This run uses the IHP SG13G2 PDK with a modified .lib file. The gates' delay, capacitance and power values were changed, so the results differ from those of the original IHP SG13G2. The other PDK files (.lef, .gds, wire RC) are unchanged.

## config.mk

```make
export PLATFORM = ihp-sg13g2
export DESIGN_NAME = div_seq_param_flat
export DESIGN_NICKNAME = d
export VERILOG_FILES = /design/src/rtl/div_seq_param_if.sv /design/src/rtl/div_seq_param.sv /design/src/flat_wrapper.sv
export SDC_FILE = /design/constraint.sdc
export NUM_CORES = 1
export LEC_CHECK = 0
export BUFFER_PORTS_ARGS = -buffer_cell sg13g2_buf_2
export CELL_PAD_IN_SITES_DETAIL_PLACEMENT = 2
export CELL_PAD_IN_SITES_GLOBAL_PLACEMENT = 2
export CORE_MARGIN = 20
export CORE_UTILIZATION = 38
export CTS_CLUSTER_SIZE = 7
export DETAILED_ROUTE_END_ITERATION = 7
export LIB_FILES = /design/modified/sg13g2_stdcell_typ_1p20V_25C.lib
export PLACE_DENSITY_LB_ADDON = 0.1
export RECOVER_POWER = 25
export SLEW_MARGIN = 20
export SYNTH_ARGS = -nofsm -noshare
export SYNTH_HDL_FRONTEND = slang
export SYNTH_SLANG_ARGS = --single-unit
export TNS_END_PERCENT = 1
```

## constraint.sdc

```tcl
create_clock -name clk -period 2.7 [get_ports clk]
set_input_delay 0.27 -clock clk [delete_from_list [all_inputs] [get_ports clk]]
set_output_delay 0.27 -clock clk [all_outputs]
set_load 0.02 [all_outputs]
```

## src/rtl/div_seq_param_if.sv

```systemverilog
// Handshake/operand bundle for the sequential divider.
// The requester drives start/sgn/x/y; the divider returns q/r/ready/dz/ovf.
interface div_seq_param_if #(
  parameter int W = 8
);
  logic         start;
  logic         sgn;
  logic [W-1:0] x;
  logic [W-1:0] y;
  logic [W-1:0] q;
  logic [W-1:0] r;
  logic         ready;
  logic         dz;
  logic         ovf;

  modport master (
    output start, sgn, x, y,
    input  q, r, ready, dz, ovf
  );

  modport slave (
    input  start, sgn, x, y,
    output q, r, ready, dz, ovf
  );
endinterface

```

## src/rtl/div_seq_param.sv

```systemverilog
// Parametrised multi-cycle restoring divider, one operation in flight.
// Signed operations divide magnitudes and fix signs afterwards: the quotient
// truncates toward zero and the remainder follows the dividend's sign.
// Divide-by-zero and signed overflow bypass the iteration loop and complete
// in a fixed two cycles; every other operation takes W+1 cycles.
module div_seq_param #(
  parameter int W  = 8,
  parameter int CW = $clog2(W+1)
) (
  input  logic            clk,
  input  logic            reset,
  div_seq_param_if.slave  bus
);

  typedef enum logic [1:0] {IDLE, RUN, FIX, DONE} state_t;

  state_t          state;
  state_t          state_nx;

  logic [CW-1:0]   cnt;
  logic [W-1:0]    a;        // dividend bits shift out, quotient bits shift in
  logic [W-1:0]    dm;       // divisor magnitude
  logic [W:0]      p;        // partial remainder
  logic            neg_q;
  logic            neg_r;
  logic            dz_l;
  logic            ovf_l;
  logic            fix_hold;

  logic [W-1:0]    q_r;
  logic [W-1:0]    r_r;
  logic            dz_r;
  logic            ovf_r;

  logic            ready_w;
  logic            accept;
  logic            x_neg;
  logic            y_neg;
  logic [W-1:0]    x_mag;
  logic [W-1:0]    y_mag;
  logic            y_zero;
  logic            ovf_c;
  logic            fast;
  logic            last_iter;
  logic [W+1:0]    trial;
  logic            trial_neg;
  logic [W-1:0]    q_fix;
  logic [W-1:0]    r_fix;

  // Operand decode and single-iteration arithmetic
  always_comb begin
    ready_w   = (state == IDLE) || (state == DONE);
    accept    = ready_w && bus.start;
    x_neg     = bus.sgn && bus.x[W-1];
    y_neg     = bus.sgn && bus.y[W-1];
    // Negating the most negative value yields 2^(W-1), which is the correct
    // unsigned magnitude, so no special case is needed here.
    x_mag     = x_neg ? ('0 - bus.x) : bus.x;
    y_mag     = y_neg ? ('0 - bus.y) : bus.y;
    y_zero    = (bus.y == '0);
    ovf_c     = bus.sgn && (bus.x == {1'b1, {(W-1){1'b0}}}) && (bus.y == '1);
    fast      = y_zero || ovf_c;
    last_iter = (cnt == CW'(W-1));
    // p < dm <= 2^W keeps the shifted value below 2^(W+1), so a W+2 bit
    // difference always has a trustworthy sign bit.
    trial     = {p, a[W-1]} - {2'b00, dm};
    trial_neg = trial[W+1];
    q_fix     = neg_q ? ('0 - a) : a;
    r_fix     = neg_r ? ('0 - p[W-1:0]) : p[W-1:0];
  end

  // State register
  always_ff @(posedge clk or negedge reset) begin
    if (!reset) state <= IDLE;
    else        state <= state_nx;
  end

  // Next-state logic
  always_comb begin
    state_nx = state;
    case (state)
      IDLE, DONE: begin
        if (accept) state_nx = fast ? FIX : RUN;
      end
      RUN: begin
        if (last_iter) state_nx = FIX;
      end
      FIX: begin
        if (!fix_hold) state_nx = DONE;
      end
      default: state_nx = IDLE;
    endcase
  end

  // Operand latch, shift/subtract iterations and result load
  always_ff @(posedge clk or negedge reset) begin
    if (!reset) begin
      cnt      <= '0;
      a        <= '0;
      dm       <= '0;
      p        <= '0;
      neg_q    <= 1'b0;
      neg_r    <= 1'b0;
      dz_l     <= 1'b0;
      ovf_l    <= 1'b0;
      fix_hold <= 1'b0;
      q_r      <= '0;
      r_r      <= '0;
      dz_r     <= 1'b0;
      ovf_r    <= 1'b0;
    end else begin
      case (state)
        IDLE, DONE: begin
          if (accept) begin
            cnt      <= '0;
            dm       <= y_mag;
            dz_l     <= y_zero;
            ovf_l    <= ovf_c && !y_zero;
            dz_r     <= 1'b0;
            ovf_r    <= 1'b0;
            // Flagged operations get their final q/r staged straight into
            // the working registers, with sign fix-up disabled, and spend one
            // extra cycle in FIX so their latency is always two cycles.
            fix_hold <= fast;
            if (y_zero) begin
              a     <= '1;
              p     <= {1'b0, bus.x};
              neg_q <= 1'b0;
              neg_r <= 1'b0;
            end else if (ovf_c) begin
              a     <= bus.x;
              p     <= '0;
              neg_q <= 1'b0;
              neg_r <= 1'b0;
            end else begin
              a     <= x_mag;
              p     <= '0;
              neg_q <= x_neg ^ y_neg;
              neg_r <= x_neg;
            end
          end
        end
        RUN: begin
          cnt <= cnt + 1'b1;
          if (trial_neg) begin
            p <= {p[W-1:0], a[W-1]};
            a <= {a[W-2:0], 1'b0};
          end else begin
            p <= trial[W:0];
            a <= {a[W-2:0], 1'b1};
          end
        end
        FIX: begin
          if (fix_hold) begin
            fix_hold <= 1'b0;
          end else begin
            q_r   <= q_fix;
            r_r   <= r_fix;
            dz_r  <= dz_l;
            ovf_r <= ovf_l;
          end
        end
        default: begin
          cnt <= '0;
        end
      endcase
    end
  end

  assign bus.q     = q_r;
  assign bus.r     = r_r;
  assign bus.dz    = dz_r;
  assign bus.ovf   = ovf_r;
  assign bus.ready = ready_w;

endmodule
```

## src/flat_wrapper.sv

```systemverilog
// flat-port wrapper written by rule: the top's interface ports become plain ports
module div_seq_param_flat 
#(
  parameter int W  = 8,
  parameter int CW = $clog2(W+1)
)
  (clk, reset, bus_start, bus_sgn, bus_x, bus_y, bus_q, bus_r, bus_ready, bus_dz, bus_ovf);
  div_seq_param_if #(.W(W)) bus_i ();
  input  logic clk;
  input  logic reset;
  input wire logic [$bits(bus_i.start)-1:0] bus_start;
  input wire logic [$bits(bus_i.sgn)-1:0] bus_sgn;
  input wire logic [$bits(bus_i.x)-1:0] bus_x;
  input wire logic [$bits(bus_i.y)-1:0] bus_y;
  output wire logic [$bits(bus_i.q)-1:0] bus_q;
  output wire logic [$bits(bus_i.r)-1:0] bus_r;
  output wire logic [$bits(bus_i.ready)-1:0] bus_ready;
  output wire logic [$bits(bus_i.dz)-1:0] bus_dz;
  output wire logic [$bits(bus_i.ovf)-1:0] bus_ovf;
  assign bus_i.start = bus_start;
  assign bus_i.sgn = bus_sgn;
  assign bus_i.x = bus_x;
  assign bus_i.y = bus_y;
  assign bus_q = bus_i.q;
  assign bus_r = bus_i.r;
  assign bus_ready = bus_i.ready;
  assign bus_dz = bus_i.dz;
  assign bus_ovf = bus_i.ovf;
  div_seq_param #(.W(W), .CW(CW)) u_core (.clk(clk), .reset(reset), .bus(bus_i));
endmodule
```

## ihp-sg13g2_excerpts/config.mk

```make
# From ihp-sg13g2/config.mk (excerpt)
# The design's config.mk overrides what is set with ?=.
export DONT_USE_CELLS += \
sg13g2_lgcp_1 \
sg13g2_sighold \
sg13g2_slgcp_1 \
sg13g2_dfrbp_2
export IO_PLACER_V ?= Metal2
export IO_PLACER_H ?= Metal3
export MIN_ROUTING_LAYER    ?= Metal2
export MAX_ROUTING_LAYER    ?= Metal5
```

## ihp-sg13g2_excerpts/tech.lef

```lef
# From ihp-sg13g2/lef/sg13g2_tech.lef (excerpt)
LAYER Metal2
  TYPE ROUTING ;
  DIRECTION VERTICAL ;
  PITCH 0.48 ;
  WIDTH 0.20 ;
END Metal2
LAYER Metal3
  TYPE ROUTING ;
  DIRECTION HORIZONTAL ;
  PITCH 0.42 ;
  WIDTH 0.20 ;
END Metal3
LAYER Metal4
  TYPE ROUTING ;
  DIRECTION VERTICAL ;
  PITCH 0.48 ;
  WIDTH 0.20 ;
END Metal4
LAYER Metal5
  TYPE ROUTING ;
  DIRECTION HORIZONTAL ;
  PITCH 0.42 ;
  WIDTH 0.20 ;
END Metal5
# From ihp-sg13g2/lef/sg13g2_stdcell.lef (excerpt)
SITE CoreSite
  CLASS CORE ;
  SIZE 0.48 BY 3.78 ;
END CoreSite
```

## ihp-sg13g2_excerpts/setRC.tcl

```tcl
# From ihp-sg13g2/setRC.tcl (excerpt)
# Resistance in kohm and capacitance in pF, per um of wire. Final timing uses extracted values instead.
set_layer_rc -layer Metal2 -resistance 2.53519E-03 -capacitance 1.69121E-04
set_layer_rc -layer Metal3 -resistance 1.54329E-03 -capacitance 1.82832E-04
set_layer_rc -layer Metal4 -resistance 6.31424E-04 -capacitance 1.66454E-04
set_layer_rc -layer Metal5 -resistance 6.84051E-04 -capacitance 8.57431E-05
set_wire_rc -signal -resistance 2.07259E-03 -capacitance 1.73072E-04
set_wire_rc -clock -resistance 2.48603E-03 -capacitance 1.44812E-04
```

## ihp-sg13g2_excerpts/modified/cells.lib

```liberty
/* modified .lib: these are not the original PDK's values */
/* An excerpt, not the whole library; the values are the modified ones that the flow read. Cells:
   for some kinds of gate, the type with the most instances after synthesis of the first run. Some
   cells of the worst setup path after synthesis of the first run are included. Delay tables are
   given for some arcs of that path, cut to the rows and columns near its slews and loads. Of an
   arc's conditions, only those that set its delay on the path are kept. Further tables are
   examples, with their first few index points only. Everything else is left out. */
/* /design/modified/sg13g2_stdcell_typ_1p20V_25C.lib (modified) */
library (sg13g2_stdcell_typ_1p20V_25C) {
  delay_model : table_lookup;
  capacitive_load_unit (1,pf);
  leakage_power_unit : "1pW";
  time_unit : "1ns";
  voltage_unit : "1V";
  input_threshold_pct_fall : 50;
  input_threshold_pct_rise : 50;
  nom_voltage : 1.2;
  output_threshold_pct_fall : 50;
  output_threshold_pct_rise : 50;
  slew_lower_threshold_pct_fall : 20;
  slew_lower_threshold_pct_rise : 20;
  slew_upper_threshold_pct_fall : 80;
  slew_upper_threshold_pct_rise : 80;
  power_lut_template (POWER_7x7ds1) {
    variable_1 : input_transition_time;
    variable_2 : total_output_net_capacitance;
  }
  lu_table_template (TIMING_DELAY_7x7ds1) {
    variable_1 : input_net_transition;
    variable_2 : total_output_net_capacitance;
  }
  power_lut_template (passive_POWER_7x1ds1) {
    variable_1 : input_transition_time;
  }
  cell (sg13g2_a21o_1) {
    area : 12.7008;
    pin (X) {
      direction : "output";
      function : "((A1*A2)+B1)";
      timing () {
        related_pin : "A1";
        timing_sense : positive_unate;
        timing_type : combinational;
        when : "!B1";
        cell_fall (TIMING_DELAY_7x7ds1) {
          index_1 ("0.0186, 0.0966, 0.174, 0.3294");
          index_2 ("0.001, 0.0234");
          values ( \
            "0.138047, 0.233505", \
            "0.182871, 0.279345", \
            "0.213004, 0.312121", \
            "0.256881, 0.361485" \
          );
        }
      }
    }
    pin (A1) {
      direction : "input";
      capacitance : 0.0034785;
    }
    pin (A2) {
      direction : "input";
      capacitance : 0.0035934;
    }
    pin (B1) {
      direction : "input";
      capacitance : 0.00336849;
    }
  }
  cell (sg13g2_a21oi_1) {
    area : 9.072;
    cell_leakage_power : 70.9757;
    pin (Y) {
      direction : "output";
      function : "!((A1*A2)+B1)";
    }
    pin (A1) {
      direction : "input";
      capacitance : 0.00385782;
    }
    pin (A2) {
      direction : "input";
      capacitance : 0.00390335;
    }
    pin (B1) {
      direction : "input";
      capacitance : 0.00368421;
    }
  }
  cell (sg13g2_a221oi_1) {
    area : 14.5152;
    pin (Y) {
      direction : "output";
      function : "!((A1*A2)+(B1*B2)+C1)";
      timing () {
        related_pin : "A2";
        timing_sense : negative_unate;
        timing_type : combinational;
        when : "(A1 * B1 * !B2 * !C1)";
        cell_rise (TIMING_DELAY_7x7ds1) {
          index_1 ("0.0966, 0.174, 0.3294, 0.6408");
          index_2 ("0.001, 0.0234");
          values ( \
            "0.223332, 0.524704", \
            "0.254175, 0.559833", \
            "0.300341, 0.623309", \
            "0.36214, 0.729939" \
          );
        }
      }
    }
    pin (A1) {
      direction : "input";
      capacitance : 0.00379718;
    }
    pin (A2) {
      direction : "input";
      capacitance : 0.00384316;
    }
    pin (B1) {
      direction : "input";
      capacitance : 0.0037434;
    }
    pin (B2) {
      direction : "input";
      capacitance : 0.00386636;
    }
    pin (C1) {
      direction : "input";
      capacitance : 0.00365555;
    }
  }
  cell (sg13g2_a22oi_1) {
    area : 10.8486;
    pin (Y) {
      direction : "output";
      function : "!((A1*A2)+(B1*B2))";
      timing () {
        related_pin : "A2";
        timing_sense : negative_unate;
        timing_type : combinational;
        when : "(A1 * B1)";
        cell_rise (TIMING_DELAY_7x7ds1) {
          index_1 ("0.0186, 0.0966");
          index_2 ("0.001, 0.0234");
          values ( \
            "0.0920871, 0.288255", \
            "0.137156, 0.338927" \
          );
        }
      }
    }
    pin (A1) {
      direction : "input";
      capacitance : 0.00397262;
    }
    pin (A2) {
      direction : "input";
      capacitance : 0.00396248;
    }
    pin (B1) {
      direction : "input";
      capacitance : 0.00388847;
    }
    pin (B2) {
      direction : "input";
      capacitance : 0.0038597;
    }
  }
  cell (sg13g2_and2_1) {
    area : 9.072;
    cell_leakage_power : 72.9333;
    pin (X) {
      direction : "output";
      function : "(A*B)";
      timing () {
        related_pin : "A";
        timing_sense : positive_unate;
        timing_type : combinational;
        cell_rise (TIMING_DELAY_7x7ds1) {
          index_1 ("0.0186, 0.0966, 0.174");
          index_2 ("0.001, 0.0234, 0.039");
          values ( \
            "0.0908276, 0.185062, 0.244935", \
            "0.134927, 0.230496, 0.290265", \
            "0.163867, 0.260567, 0.320646" \
          );
        }
      }
    }
    pin (A) {
      direction : "input";
      capacitance : 0.00302565;
    }
    pin (B) {
      direction : "input";
      capacitance : 0.00301798;
    }
  }
  cell (sg13g2_buf_1) {
    area : 7.2576;
    cell_leakage_power : 49.6426;
    pin (X) {
      direction : "output";
      function : "A";
      timing () {
        related_pin : "A";
        timing_sense : positive_unate;
        timing_type : combinational;
        cell_rise (TIMING_DELAY_7x7ds1) {
          index_1 ("0.0186, 0.0966");
          index_2 ("0.001, 0.0234, 0.039");
          values ( \
            "0.057653, 0.133765, 0.184314", \
            "0.0962502, 0.173104, 0.223735" \
          );
        }
      }
    }
    pin (A) {
      direction : "input";
      capacitance : 0.0027387;
    }
  }
  cell (sg13g2_dfrbpq_1) {
    area : 48.9888;
    cell_leakage_power : 219.522;
    pin (Q) {
      direction : "output";
      function : "IQ";
      timing () {
        related_pin : "CLK";
        timing_sense : non_unate;
        timing_type : rising_edge;
        cell_fall (TIMING_DELAY_7x7ds1) {
          index_1 ("0.0186, 0.0966, 0.174");
          index_2 ("0.001, 0.0234");
          values ( \
            "0.200571, 0.271853", \
            "0.249462, 0.320909", \
            "0.28233, 0.353739" \
          );
        }
      }
    }
    pin (CLK) {
      direction : "input";
      capacitance : 0.00301895;
      internal_power () {
        rise_power (passive_POWER_7x1ds1) {
          index_1 ("0.0186, 0.0966, 0.174");
          values ( \
            "0.012041, 0.0116199, 0.0116487" \
          );
        }
      }
    }
    pin (D) {
      direction : "input";
      capacitance : 0.00154739;
    }
    pin (RESET_B) {
      direction : "input";
      capacitance : 0.00554446;
    }
    ff (IQ,IQN) {
      clear : "RESET_B'";
      clocked_on : "CLK";
      next_state : "D";
    }
  }
  cell (sg13g2_inv_1) {
    area : 5.4432;
    cell_leakage_power : 38.432;
    pin (Y) {
      direction : "output";
      function : "!(A)";
      timing () {
        related_pin : "A";
        timing_sense : negative_unate;
        timing_type : combinational;
        cell_rise (TIMING_DELAY_7x7ds1) {
          index_1 ("0.0186, 0.0966");
          index_2 ("0.001, 0.0234");
          values ( \
            "0.0259115, 0.10697", \
            "0.0501901, 0.160498" \
          );
        }
      }
    }
    pin (A) {
      direction : "input";
      capacitance : 0.00349829;
    }
  }
  cell (sg13g2_mux2_1) {
    area : 18.144;
    cell_leakage_power : 135.486;
    pin (X) {
      direction : "output";
      function : "(!S*A0)+(S*A1)";
      timing () {
        related_pin : "A0";
        timing_sense : positive_unate;
        timing_type : combinational;
        cell_rise (TIMING_DELAY_7x7ds1) {
          index_1 ("0.0186, 0.0966");
          index_2 ("0.001, 0.0234");
          values ( \
            "0.074652, 0.141382", \
            "0.108209, 0.175254" \
          );
        }
      }
    }
    pin (A0) {
      direction : "input";
      capacitance : 0.00283616;
    }
    pin (A1) {
      direction : "input";
      capacitance : 0.0029423;
    }
    pin (S) {
      direction : "input";
      capacitance : 0.00515132;
    }
  }
  cell (sg13g2_nand2_1) {
    area : 7.2576;
    cell_leakage_power : 71.4961;
    pin (Y) {
      direction : "output";
      function : "!(A*B)";
    }
    pin (A) {
      direction : "input";
      capacitance : 0.00303023;
    }
    pin (B) {
      direction : "input";
      capacitance : 0.00312703;
    }
  }
  cell (sg13g2_nand2b_1) {
    area : 9.072;
    pin (Y) {
      direction : "output";
      function : "!(!A_N*B)";
      timing () {
        related_pin : "A_N";
        timing_sense : positive_unate;
        timing_type : combinational;
        cell_rise (TIMING_DELAY_7x7ds1) {
          index_1 ("0.0966, 0.174");
          index_2 ("0.001, 0.0234");
          values ( \
            "0.127307, 0.225713", \
            "0.158648, 0.257953" \
          );
        }
      }
    }
    pin (A_N) {
      direction : "input";
      capacitance : 0.00235429;
    }
    pin (B) {
      direction : "input";
      capacitance : 0.00317664;
    }
  }
  cell (sg13g2_nand2b_2) {
    area : 14.5152;
    pin (Y) {
      direction : "output";
      function : "!(!A_N*B)";
      timing () {
        related_pin : "A_N";
        timing_sense : positive_unate;
        timing_type : combinational;
        cell_fall (TIMING_DELAY_7x7ds1) {
          index_1 ("0.0186, 0.0966");
          index_2 ("0.001, 0.0468, 0.078");
          values ( \
            "0.125478, 0.280467, 0.379911", \
            "0.182357, 0.33768, 0.437252" \
          );
        }
      }
    }
    pin (A_N) {
      direction : "input";
      capacitance : 0.00230966;
    }
    pin (B) {
      direction : "input";
      capacitance : 0.00589644;
    }
  }
  cell (sg13g2_nor2_1) {
    area : 7.2576;
    cell_leakage_power : 79.6066;
    pin (Y) {
      direction : "output";
      function : "!(A+B)";
    }
    pin (A) {
      direction : "input";
      capacitance : 0.0035576;
    }
    pin (B) {
      direction : "input";
      capacitance : 0.0034153;
    }
  }
  cell (sg13g2_nor3_1) {
    area : 9.072;
    pin (Y) {
      direction : "output";
      function : "!(A+B+C)";
      timing () {
        related_pin : "A";
        timing_sense : negative_unate;
        timing_type : combinational;
        cell_fall (TIMING_DELAY_7x7ds1) {
          index_1 ("0.174, 0.3294, 0.6408");
          index_2 ("0.001, 0.0234");
          values ( \
            "0.101501, 0.211938", \
            "0.134724, 0.283867", \
            "0.179329, 0.388987" \
          );
        }
      }
    }
    pin (A) {
      direction : "input";
      capacitance : 0.00352285;
    }
    pin (B) {
      direction : "input";
      capacitance : 0.00353604;
    }
    pin (C) {
      direction : "input";
      capacitance : 0.00339155;
    }
  }
  cell (sg13g2_o21ai_1) {
    area : 9.072;
    cell_leakage_power : 115.242;
    pin (Y) {
      direction : "output";
      function : "!((A1+A2)*B1)";
      timing () {
        related_pin : "A1";
        timing_sense : negative_unate;
        timing_type : combinational;
        cell_rise (TIMING_DELAY_7x7ds1) {
          index_1 ("0.0186, 0.0966");
          index_2 ("0.001, 0.0234");
          values ( \
            "0.082215, 0.275061", \
            "0.117278, 0.314919" \
          );
        }
      }
      internal_power () {
        related_pin : "B1";
        rise_power (POWER_7x7ds1) {
          index_1 ("0.0186, 0.0966");
          index_2 ("0.001, 0.0234, 0.039");
          values ( \
            "0.00146722, 0.00191215, 0.00190555", \
            "0.00133435, 0.00170767, 0.00174143" \
          );
        }
      }
    }
    pin (A1) {
      direction : "input";
      capacitance : 0.00364127;
    }
    pin (A2) {
      direction : "input";
      capacitance : 0.00360785;
    }
    pin (B1) {
      direction : "input";
      capacitance : 0.0034664;
    }
  }
  cell (sg13g2_or2_1) {
    area : 9.072;
    cell_leakage_power : 80.4265;
    pin (X) {
      direction : "output";
      function : "(A+B)";
      timing () {
        related_pin : "A";
        timing_sense : positive_unate;
        timing_type : combinational;
        cell_rise (TIMING_DELAY_7x7ds1) {
          index_1 ("0.0186, 0.0966");
          index_2 ("0.001, 0.0234");
          values ( \
            "0.0884957, 0.192075", \
            "0.146843, 0.251244" \
          );
        }
      }
    }
    pin (A) {
      direction : "input";
      capacitance : 0.00291312;
    }
    pin (B) {
      direction : "input";
      capacitance : 0.0027106;
    }
  }
  cell (sg13g2_xnor2_1) {
    area : 14.5152;
    cell_leakage_power : 83.7498;
    pin (Y) {
      direction : "output";
      function : "!(A^B)";
      timing () {
        related_pin : "A";
        timing_sense : non_unate;
        timing_type : combinational;
        cell_rise (TIMING_DELAY_7x7ds1) {
          index_1 ("0.0186, 0.0966, 0.174");
          index_2 ("0.001, 0.0234, 0.039");
          values ( \
            "0.0685391, 0.234883, 0.348197", \
            "0.103242, 0.275415, 0.389188", \
            "0.124799, 0.310422, 0.425178" \
          );
        }
      }
      internal_power () {
        related_pin : "B";
        rise_power (POWER_7x7ds1) {
          index_1 ("0.0186, 0.0966, 0.174");
          index_2 ("0.001, 0.0234");
          values ( \
            "0.00954559, 0.00950592", \
            "0.00914096, 0.00933014", \
            "0.00914766, 0.00934687" \
          );
        }
      }
    }
    pin (A) {
      direction : "input";
      capacitance : 0.00494718;
    }
    pin (B) {
      direction : "input";
      capacitance : 0.00447771;
    }
  }
}
```

The following results are with the modified .lib, not the original.
* Cells and area after synthesis of the first run, for the excerpt's cell types
** Instances and area
- dfrbpq_1 :: count 54, area of all instances 2645.4 um^2
- o21ai_1 :: count 54, area of all instances 489.9 um^2
- nand2_1 :: count 53, area of all instances 384.7 um^2
- nor2_1 :: count 32, area of all instances 232.2 um^2
- xnor2_1 :: count 27, area of all instances 391.9 um^2
- inv_1 :: count 25, area of all instances 136.1 um^2
- a21oi_1 :: count 24, area of all instances 217.7 um^2
- buf_1 :: count 18, area of all instances 130.6 um^2
- a22oi_1 :: count 17, area of all instances 184.4 um^2
- a21o_1 :: count 13, area of all instances 165.1 um^2
- nor3_1 :: count 12, area of all instances 108.9 um^2
- a221oi_1 :: count 10, area of all instances 145.2 um^2
- nand2b_1 :: count 10, area of all instances 90.7 um^2
- and2_1 :: count 7, area of all instances 63.5 um^2
- or2_1 :: count 6, area of all instances 54.4 um^2
- mux2_1 :: count 2, area of all instances 36.3 um^2
- nand2b_2 :: count 1, area of all instances 14.5 um^2
- types not in the excerpt (13) :: count 77, area of all instances 876.4 um^2
- total :: count 442, area of all instances 6367.9 um^2

* Worst setup path after synthesis of the first run, arc by arc
Ideal clock, no wire load.
** Launch
- Path kind :: register -> register
- Clock arrival at the launching flip-flop :: 0.0000 ns
** Arc by arc
- dfrbpq_1 :: timing arc CLK -> Q, edges rise -> fall, slew at the input 0.0000 ns, fanout 6, output load 0.0202 pF, arc delay 0.2501 ns, output arrival 0.2501 ns
- nand2b_2 :: timing arc A_N -> Y, edges fall -> fall, slew at the input 0.0905 ns, fanout 5, output load 0.0187 pF, arc delay 0.2380 ns, output arrival 0.4881 ns
- a221oi_1 :: timing arc B2 -> Y, edges fall -> rise, slew at the input 0.1197 ns, fanout 2, output load 0.0063 pF, arc delay 0.2865 ns, output arrival 0.7746 ns
- nand4_1 :: timing arc D -> Y, edges rise -> fall, slew at the input 0.2294 ns, fanout 4, output load 0.0134 pF, arc delay 0.3604 ns, output arrival 1.1350 ns
- a221oi_1 :: timing arc A2 -> Y, edges fall -> rise, slew at the input 0.2824 ns, fanout 1, output load 0.0035 pF, arc delay 0.3215 ns, output arrival 1.4565 ns
- nor3_1 :: timing arc A -> Y, edges rise -> fall, slew at the input 0.1919 ns, fanout 3, output load 0.0100 pF, arc delay 0.1517 ns, output arrival 1.6081 ns
- a21o_1 :: timing arc A1 -> X, edges fall -> fall, slew at the input 0.1029 ns, fanout 1, output load 0.0039 pF, arc delay 0.1978 ns, output arrival 1.8059 ns
- a22oi_1 :: timing arc A2 -> Y, edges fall -> rise, slew at the input 0.0459 ns, fanout 1, output load 0.0024 pF, arc delay 0.1201 ns, output arrival 1.9260 ns
- nand2b_1 :: timing arc A_N -> Y, edges rise -> rise, slew at the input 0.1230 ns, fanout 1, output load 0.0015 pF, arc delay 0.1404 ns, output arrival 2.0664 ns
** At the end point
- Arrival :: 2.0664 ns
- Required time :: 2.5329 ns
- Path slack :: 0.4665 ns

The following results are with the modified .lib, not the original.
==> results.yml, run 1 <==
sta:
  holdWs_ps: 215.6
  fin_crit_sh_pct: 92.86
  max_slew_margin_pct: 74.67
  fin_setup_tns_ps: 0
  finalMaxSlewViolations: 0
  fmax_mhz: 398.8
  drv_fanout: 0
  rsz0062_at_grt: "no"
  finalSetupViolCount: 0
  fin_crit_ps: 2507
  worst_pin_slew_ps: 635.0
  hold_viol: 0
  skew_ps: 9.984
setup_path:
  cp_max_fo: 6
  crit_top_cell: "a221oi_1"
  critPathKind: "flip-flop to flip-flop"
  worstPathCellList: "nand2b_2 -> a221oi_1 -> and3_1 -> a221oi_1 -> nor3_1 -> nand4_1 -> a22oi_1 -> nand2b_1"
  arrival_ps: 2640
  worst_r2r_path_depth: 8
  slowest_stage: "nor3_1"
  cp-start-kind: "flip-flop"
  endpoint_kind: "flip-flop"
  required_ps: 2830
  max_stage_delay_ps: 360
global_routing:
  grt_max_degree: 9
  gr-total-overflow: 0
  grt_antenna_before_repair: 0
  grt_pass1_vias: 3482
  track_usage_pct: 7.173
  grt_first_pass_wirelength_um: 23470
power:
  total_power_mw: 3.899
  leakagePower_nw: 460.3
  p_per_area_nw_per_um2: 570.1
  ir_worst_vdd_mv: 4.398
die:
  fp.dieH_um: 169.5
  std_cell_rows: 33
  die_width_um: 169.5
  core_um2: 16110
  start_util_pct: 39.54
  dieArea_um2: 28720
  tapCellCount: 0
  ios: 39
drt:
  wire_per_inst_um: 29.42
  firstDrtPassIters: 4
  vias_per_cell: 6.424
  drt-metal2-wl_um: 7717
  drt_iter0_markers: 152
  wl_metal4_um: 152
  drc: 0
  wl_um: 14650
  dr_wl_metal3_um: 6779
  via_count: 3199
  antenna_left: 0
hold_path:
  min_path_type: "primary input to flip-flop"
  hold_depth: 2
clock_network:
  cts_tree: "done"
  numCtsBuffers: 9
  cts_sinks: 54
  postCtsHoldBufs: 0
  clkLatencyLatePin_ps: 290
  cts.clk_slew.worst_paths_ps: 70
  cts-htree-levels: 3
  cts.path.max_buffers: 2
  cts_root_buf: "buf_4"
synth:
  ys.flop_type: "dfrbpq_1"
  synth-xor-area-share_pct: 8.662
  ys_seq_area_share_pct: 41.54
  synth_area_leaders: "dfrbpq_1 (42%), o21ai_1 (7.7%), xnor2_1 (6.2%)"
  muxShareOfSynthArea_pct: 0.8833
  syn_inst: 442
  synth-seq-cells: 54
  ys_warn_count: 1
  synth_comb_area_leader: "simple AND/OR/NAND/NOR gates"
  mappedNetlistArea_um2: 6369
  synth_top_cell_area_share_pct: 41.54
  synth_cell_types: 30
  synth-compound-area-share_pct: 18.88
  syn_avg_cell_area_um2: 14.41
  syn_nets: 462
  ys_top_cells_by_count: "dfrbpq_1 (54), o21ai_1 (54), nand2_1 (53)"
  yosysTopAreaCell: "dfrbpq_1"
  synth_simple_gate_area_share_pct: 23.65
layout:
  post-route-util_pct: 42.46
  area_growth_syn_to_layout_pct: 7.379
  drive_above_1_share_pct: 10.64
  antenna_cells: 0
  fill_cells: 1120
  nets: 518
  finalNonFillerCells: 498
placement:
  post-place-cells: 486
  place_congestion: 0.5045
  hpwlAfterDp_um: 11850
  portBuffers: 38
outcome:
  outcome: "finished clean"
flow_run:
  maxCapViolCount: 0
==> stage by stage <==
stage	instance area [um2]	setup WS (ps)
5_1_grt	6838	54.38
3_5_place_dp	6682	139.3
2_1_floorplan	6369	466.5
4_1_cts	6831	118.9
6_report	6838	192.7
3_3_place_gp	6682	223.9
==> cell families (layout without fill, tap and decap cells) <==
logic type,Yosys count,in the layout
XOR/XNOR,38,38
AND/OR/NAND/NOR,177,177
AO/OA/AOI/OAI,118,118
multiplexers,3,3
buffers and inverters,52,108
flip-flops,54,54
==> sequential cells by signal, summed over array words and instances, names as in the netlist <==
name,flops
u_core.bus.dz,1
u_core.fix_hold,1
u_core.ovf_l,1
u_core.bus.r,8
u_core.bus.ovf,1
u_core.neg_r,1
u_core.neg_q,1
u_core.cnt,4
u_core.dz_l,1
u_core.a,8
u_core.state,2
u_core.p,9
u_core.bus.q,8
u_core.dm,8
==> worst paths after layout <==
| kind | to | slack, ps | start |
|---|---|---|---|
| max | u_core.p[6]$_DFFE_PN0P_ | 190 | u_core.a[7]$_DFFE_PN0P_ |
| min | u_core.dm[0]$_DFFE_PN0P_ | 220 | bus_y[0] |
| max reg2reg | u_core.p[6]$_DFFE_PN0P_ | 190 | u_core.a[7]$_DFFE_PN0P_ |
| min reg2reg | u_core.bus.q[1]$_DFFE_PN0P_ | 400 | u_core.bus.q[1]$_DFFE_PN0P_ |
| max in group asynchronous | u_core.dm[6]$_DFFE_PN0P_ | 1660 | reset |
| min in group asynchronous | u_core.a[2]$_DFFE_PN0P_ | 390 | reset |
==> layout by cell type (no fill, tap or decap), types with 12 or more instances in the layout <==
| cell type | count |
|---|---|
| xnor2_1 | 27 |
| nor2_1 | 32 |
| buf_1 | 34 |
| buf_2 | 40 |
| inv_1 | 25 |
| nand3_1 | 15 |
| a21o_1 | 13 |
| nor3_1 | 12 |
| nor2b_1 | 22 |
| dfrbpq_1 | 54 |
| a22oi_1 | 17 |
| a21oi_1 | 24 |
| o21ai_1 | 54 |
| nand2_1 | 53 |
==> cell type report <==
| type | instances | area, um2 | area share (%) |
|---|---|---|---|
| sequential | 54 | 2645 | 38.68 |
| clock buffer | 11 | 148.8 | 2.176 |
| multi-input combinational | 336 | 3317 | 48.50 |
| inverter | 25 | 136.1 | 1.990 |
| timing repair buffer | 72 | 591.5 | 8.650 |
==> what timing repair did <==
item | CTS | global route
setup endpoints to repair | 0 | 5
setup buffers | 0 | 1
gates resized for setup | 0 | 0
==> per-layer routing <==
layer   GRT usage (%)  share of wire [%]  up-vias
Metal5              0                  0        -
Metal4              0                1.0        0
Metal3          11.53                 46       33
Metal2          17.91                 53     1507
Metal1              -                  -     1659
==> power by group <==
part	internal (mW)	switching (mW)
clock	0.101	0.192
combinational	0.645	0.988
sequential	1.70	0.269
total	2.45	1.45
==> worst max-delay path: cells and delay by family (launching register included) <==
family / cells / cell delay, ps
AND/OR/NAND/NOR: 5 / 1350
AO/OA/AOI/OAI: 3 / 680
flip-flops: 1 / 310
Note: power is estimated with default switching activity, not from simulation.
==> inputs of run 2 (changes only) <==
Settings changed: CORE_MARGIN 20 to 18.
The following results are with the modified .lib, not the original.
==> run 2 against run 1 <==
Against the previous run:
- die area down 4.7%
- global-route usage up 0.38 points
- clock power down 1%
- via count up 1.8%
- maximum frequency down 1.9%
- sequential share of layout area down 0.051 points
- wire length up 0.57%
- cell area up 0.13%
- clock skew up 1.1 ps
- count of clock-buffer cells in the layout unchanged
- worst hold slack better by 3.4 ps
- largest power group unchanged
==> results.yml, run 2 (synthesis results as in run 1) <==
drt:
  drt_iter0_markers: 95
  vias_per_cell: 6.555
  antenna_left: 0
  drt-metal2-wl_um: 7738
  via_count: 3258
  dr_wl_metal3_um: 6673
  wire_per_inst_um: 29.64
  wl_um: 14730
  drc: 0
  highest_layer: "Metal4"
  firstDrtPassIters: 4
  wl_metal4_um: 321
placement:
  portBuffers: 38
  place_congestion: 0.4973
  dpl_cell_area_um2: 6688
  hpwlAfterDp_um: 11770
layout:
  largest_reg_flops: 9
  post-route-util_pct: 41.26
  nets: 517
  multi_input_area_um2: 3324
  ff_latch_area_um2: 2645
  finalInstanceArea_um2: 6848
  most-common-layout-cells: "o21ai_1 (54), dfrbpq_1 (54), nand2_1 (53)"
  antenna_cells: 0
  drive_above_1_share_pct: 11.27
  fill_cells: 1155
  area_growth_syn_to_layout_pct: 7.521
  largest_register: "u_core.p"
setup_path:
  arrival_ps: 2660
  cp-start-kind: "flip-flop"
  critPathKind: "flip-flop to flip-flop"
  required_ps: 2800
  worstPathCellList: "nand2b_2 -> a221oi_1 -> nand4_1 -> buf_1 -> buf_1 -> a21o_1 -> nand3_1 -> nand4_1 -> xor2_1 -> o21ai_1"
  endpoint_kind: "flip-flop"
  path_delay_family: "simple AND/OR/NAND/NOR gates"
  max_stage_delay_ps: 350
  slowest_stage: "a221oi_1"
  cp_max_fo: 6
  critical_path_buf_inv_count: 2
sta:
  drv_fanout: 0
  fin_setup_tns_ps: 0
  skew_ps: 11.10
  hold_viol: 0
  finalSetupViolCount: 0
  fmax_mhz: 391.3
  fin_crit_ps: 2556
  holdWs_ps: 219.1
  worst_pin_slew_ps: 749.2
  finalMaxSlewViolations: 0
  max_slew_margin_pct: 70.12
  fin_crit_sh_pct: 94.66
global_routing:
  grt_antenna_before_repair: 0
  gr-total-overflow: 0
  grt_max_degree: 9
  track_usage_pct: 7.551
  grt_first_pass_wirelength_um: 23340
  grt_pass1_vias: 3486
die:
  die_width_um: 165.5
  start_util_pct: 38.38
  dieArea_um2: 27380
  std_cell_rows: 34
  fp.dieH_um: 165.5
  tapCellCount: 0
  ios: 39
  core_um2: 16590
clock_network:
  cts.clk_slew.worst_paths_ps: 60
  numCtsBuffers: 9
  cts.path.max_buffers: 2
  cts_root_buf: "buf_4"
  cts_tree: "done"
  cts-htree-levels: 3
  cts_sinks: 54
  clkLatencyLatePin_ps: 300
  postCtsHoldBufs: 0
power:
  leakagePower_nw: 484.5
  ir_worst_vdd_mv: 6.032
  p_per_area_nw_per_um2: 572.1
  total_power_mw: 3.918
outcome:
  outcome: "finished clean"
hold_path:
  min_path_type: "primary input to flip-flop"
flow_run:
  maxCapViolCount: 0
## run 2: cell count changes in the layout (fill, tap and decap cells not counted), sizes merged
cell	delta
buf	-1
## run 2: layout make-up
cell class	count	share of cell area (%)
Multi-Input combinational cell	336	48.54
Sequential cell	54	38.63
Timing Repair Buffer	71	8.665
Clock buffer	11	2.173
Inverter	25	1.987
## run 2: what timing repair did
item	CTS	global route
setup endpoints to repair	0	10
setup buffers	0	2
resized for setup	0	1
## run 2: report_power, final
part	switching (mW)	internal, mW	total (mW)
logic	1.00	0.655	1.66
registers	0.265	1.70	1.97
clock network	0.188	0.101	0.290
total	1.46	2.46	3.92
## run 2: through the flow
stage,worst slack [ps],std cells
2_1_floorplan,466.5,442
3_3_place_gp,244.2,484
3_5_place_dp,68.02,484
4_1_cts,40.00,495
5_1_grt,-53.95,497
6_report,144.2,497
## run 2: routing by layer
metal | global-route usage, % | up-vias
Metal5 | 0 | -
Metal4 | 0.01686 | 0
Metal3 | 11.87 | 58
Metal2 | 19.12 | 1538
Metal1 | - | 1662
## run 2: worst paths after layout
| kind | from | end | slack, ps | cells past startpoint |
|---|---|---|---|---|
| min reg2reg | u_core.bus.q[2]$_DFFE_PN0P_ | u_core.bus.q[2]$_DFFE_PN0P_ | 400 | 2 |
| min | bus_y[0] | u_core.dm[0]$_DFFE_PN0P_ | 220 | 2 |
| min in group asynchronous | reset | u_core.bus.ovf$_DFFE_PN0P_ | 340 | 1 |
| max reg2reg | u_core.a[7]$_DFFE_PN0P_ | u_core.p[5]$_DFFE_PN0P_ | 140 | 10 |
| max | u_core.a[7]$_DFFE_PN0P_ | u_core.p[5]$_DFFE_PN0P_ | 140 | 10 |
| max in group asynchronous | reset | u_core.bus.r[5]$_DFFE_PN0P_ | 1400 | 4 |
==> inputs of run 3 (changes only) <==
Settings changed: ABC_AREA set to 1, CORE_UTILIZATION 38 to 37.
The following results are with the modified .lib, not the original.
==> run 3 against run 2 <==
Against the previous run:
- worst hold slack improved by 13 ps
- critical path depth rose by 10
- cell count fell by 0.20%
- wire length fell by 12%
- sequential share of layout area rose by 1.9 points
- count of clock-buffer cells in the layout did not move
- maximum frequency fell by 2.9%
- die area fell by 5.6%
- highest routed layer unchanged
==> results.yml, run 3 <==
outcome:
  outcome: "finished clean"
placement:
  portBuffers: 38
  dpl_cell_area_um2: 6316
  post-place-cells: 477
  hpwlAfterDp_um: 10550
  place_congestion: 0.4797
sta:
  hold_viol: 0
  max_slew_margin_pct: 85.06
  worst_pin_slew_ps: 374.5
  skew_ps: 7.731
  fmax_mhz: 380.0
  drv_fanout: 0
  holdWs_ps: 232.0
  fin_crit_ps: 2631
  rsz0062_at_grt: "yes"
  finalSetupViolCount: 0
  fin_crit_sh_pct: 97.45
  finalMaxSlewViolations: 0
power:
  leakagePower_nw: 419.5
  ir_worst_vdd_mv: 6.012
  netSwitchingFraction_pct: 38.41
  p_per_area_nw_per_um2: 619.6
  total_power_mw: 4.046
  internal-power_mw: 2.492
  combinationalPowerShare_pct: 45.5
  switchingPower_mw: 1.554
  seqPwrFrac_pct: 47.3
  clockPowerShare_pct: 7.1
layout:
  area_growth_syn_to_layout_pct: 13.46
  nets: 516
  post-route-util_pct: 43.42
  most-common-layout-cells: "nor2_1 (58), nand2_1 (57), dfrbpq_1 (52)"
  drive_above_1_share_pct: 13.71
  finalNonFillerCells: 496
  antenna_cells: 0
  finalInstanceArea_um2: 6530
  layout_commonest_cell: "nor2_1"
  largest_reg_flops: 9
  largest_register: "u_core.p"
  fill_cells: 1061
clock_network:
  cts_tree: "done"
  numCtsBuffers: 9
  cts.clk_slew.worst_paths_ps: 60
  cts-htree-levels: 3
  cts_sinks: 54
  clkLatencyLatePin_ps: 290
  cts.path.max_buffers: 2
  cts_root_buf: "buf_4"
synth:
  ys_seq_area_share_pct: 45.97
  syn_nets: 432
  ys.flop_type: "dfrbpq_1"
  synth_cell_types: 25
  syn_avg_cell_area_um2: 13.97
  mappedNetlistArea_um2: 5755
  ys_warn_count: 1
  ys_top_cells_by_count: "nor2_1 (58), nand2_1 (57), dfrbpq_1 (54)"
  synth.most_common_cell: "nor2_1"
  yosysTopAreaCell: "dfrbpq_1"
  synth_top_cell_area_share_pct: 45.97
  synth-seq-cells: 54
  synth_area_leaders: "dfrbpq_1 (46%), xnor2_1 (8.1%), a21oi_1 (7.4%)"
  syn_inst: 412
setup_path:
  critPathKind: "flip-flop to flip-flop"
  cp_max_fo: 4
  arrival_ps: 2780
  worst_r2r_path_depth: 20
  cp-start-kind: "flip-flop"
  endpoint_kind: "flip-flop"
  required_ps: 2850
global_routing:
  grt_pass1_vias: 3175
  gr-total-overflow: 0
  grtUsagemetal3_pct: 11.02
  top_usage_layer: "Metal2"
  use_metal2_pct: 17.85
  grt_max_degree: 9
  track_usage_pct: 7.017
  grt_antenna_before_repair: 0
  grt_use_metal4_pct: 0
  grt_first_pass_wirelength_um: 20750
drt:
  wl_metal4_um: 57
  vias_per_cell: 5.790
  drc: 0
  drt-metal2-wl_um: 7058
  antenna_left: 0
  drt_iter0_markers: 111
  via_count: 2872
  dr_wl_metal3_um: 5885
  wl_um: 13000
  wire_per_inst_um: 26.21
  firstDrtPassIters: 4
hold_path:
  min_path_type: "primary input to flip-flop"
  hold_depth: 3
die:
  tapCellCount: 0
  start_util_pct: 38.27
  core_um2: 15040
  fp.dieH_um: 160.7
  dieArea_um2: 25830
  die_width_um: 160.7
  std_cell_rows: 32
  ios: 39
flow_run:
  maxCapViolCount: 0
## run 3: cell families after synthesis
logic type / synth area share (%)
DFF: 45.97
muxes: 0.6305
buffers and inverters: 6.179
xor gates and xnor gates: 9.080
AOI/OAI and AO/OA: 15.57
and+or+nand+nor: 22.57
## run 3: layout make-up
class | instances | area, um2 | share of cell area, %
multi-input combinational | 297 | 2760 | 42.26
timing repair buffer | 82 | 682.2 | 10.45
inverter | 52 | 290.3 | 4.446
clock buffer | 11 | 148.8 | 2.278
sequential | 54 | 2649 | 40.57
## run 3: power groups by stage
stage               Clock, mW  Combinational (mW)  Sequential [mW]
finish                  0.288                1.84             1.92
global route            0.333                2.08             1.95
CTS                     0.304                1.82             1.92
detailed placement          0                1.79             1.94
global placement            0                1.74             1.93
floorplan                   0                1.16             1.96
## run 3: per-stage QoR
stage               setup TNS, ps  worst slack [ps]
finish                          0             68.74
global route               -942.1            -202.2
CTS                             0             67.74
detailed placement         -110.6            -79.40
global placement                0             47.16
floorplan                       0             291.5
## run 3: repair_timing
action / 4_1_cts / 5_1_grt
gates cloned: 0 / 0
setup buffers: 2 / 6
endpoints found under the setup margin: 3 / 16
pin swaps: 1 / 2
gates resized for setup: 0 / 4
hold buffers: 0 / 0
## run 3: path summary, 6_finish.rpt
| check | from | endpoint | slack (ps) |
|---|---|---|---|
| max | u_core.dm[0]$_DFFE_PN0P_ | u_core.p[0]$_DFFE_PN0P_ | 70 |
| min | bus_y[7] | u_core.dm[7]$_DFFE_PN0P_ | 230 |
| max reg2reg | u_core.dm[0]$_DFFE_PN0P_ | u_core.p[0]$_DFFE_PN0P_ | 70 |
| min reg2reg | u_core.bus.r[1]$_DFFE_PN0P_ | u_core.bus.r[1]$_DFFE_PN0P_ | 400 |
| max in group asynchronous | reset | u_core.bus.r[3]$_DFFE_PN0P_ | 1310 |
| min in group asynchronous | reset | u_core.dm[0]$_DFFE_PN0P_ | 410 |
## run 3: critical path: stages, from the launching register on
cell and delay (ps):
dfrbpq_2 280, inv_4 50, nor2_2 60, o21ai_1 200, nand2_2 130, nand2_2 90
nand2_2 90, nand2_2 80, nand2_2 90, nand2_2 80, nand2_2 120, nand2_2 90
nand3_1 190, nand2_2 140, xnor2_1 200, buf_2 170, nand3_1 120, nand2_1 80
nor2b_1 80, nor2b_1 100, nor2b_1 60
## run 3: per-layer routing
layer   part of all wire [%]  vias to the layer above
Metal5                     0                        -
Metal4                  0.44                        0
Metal3                    45                       14
Metal2                    54                     1328
Metal1                     -                     1530
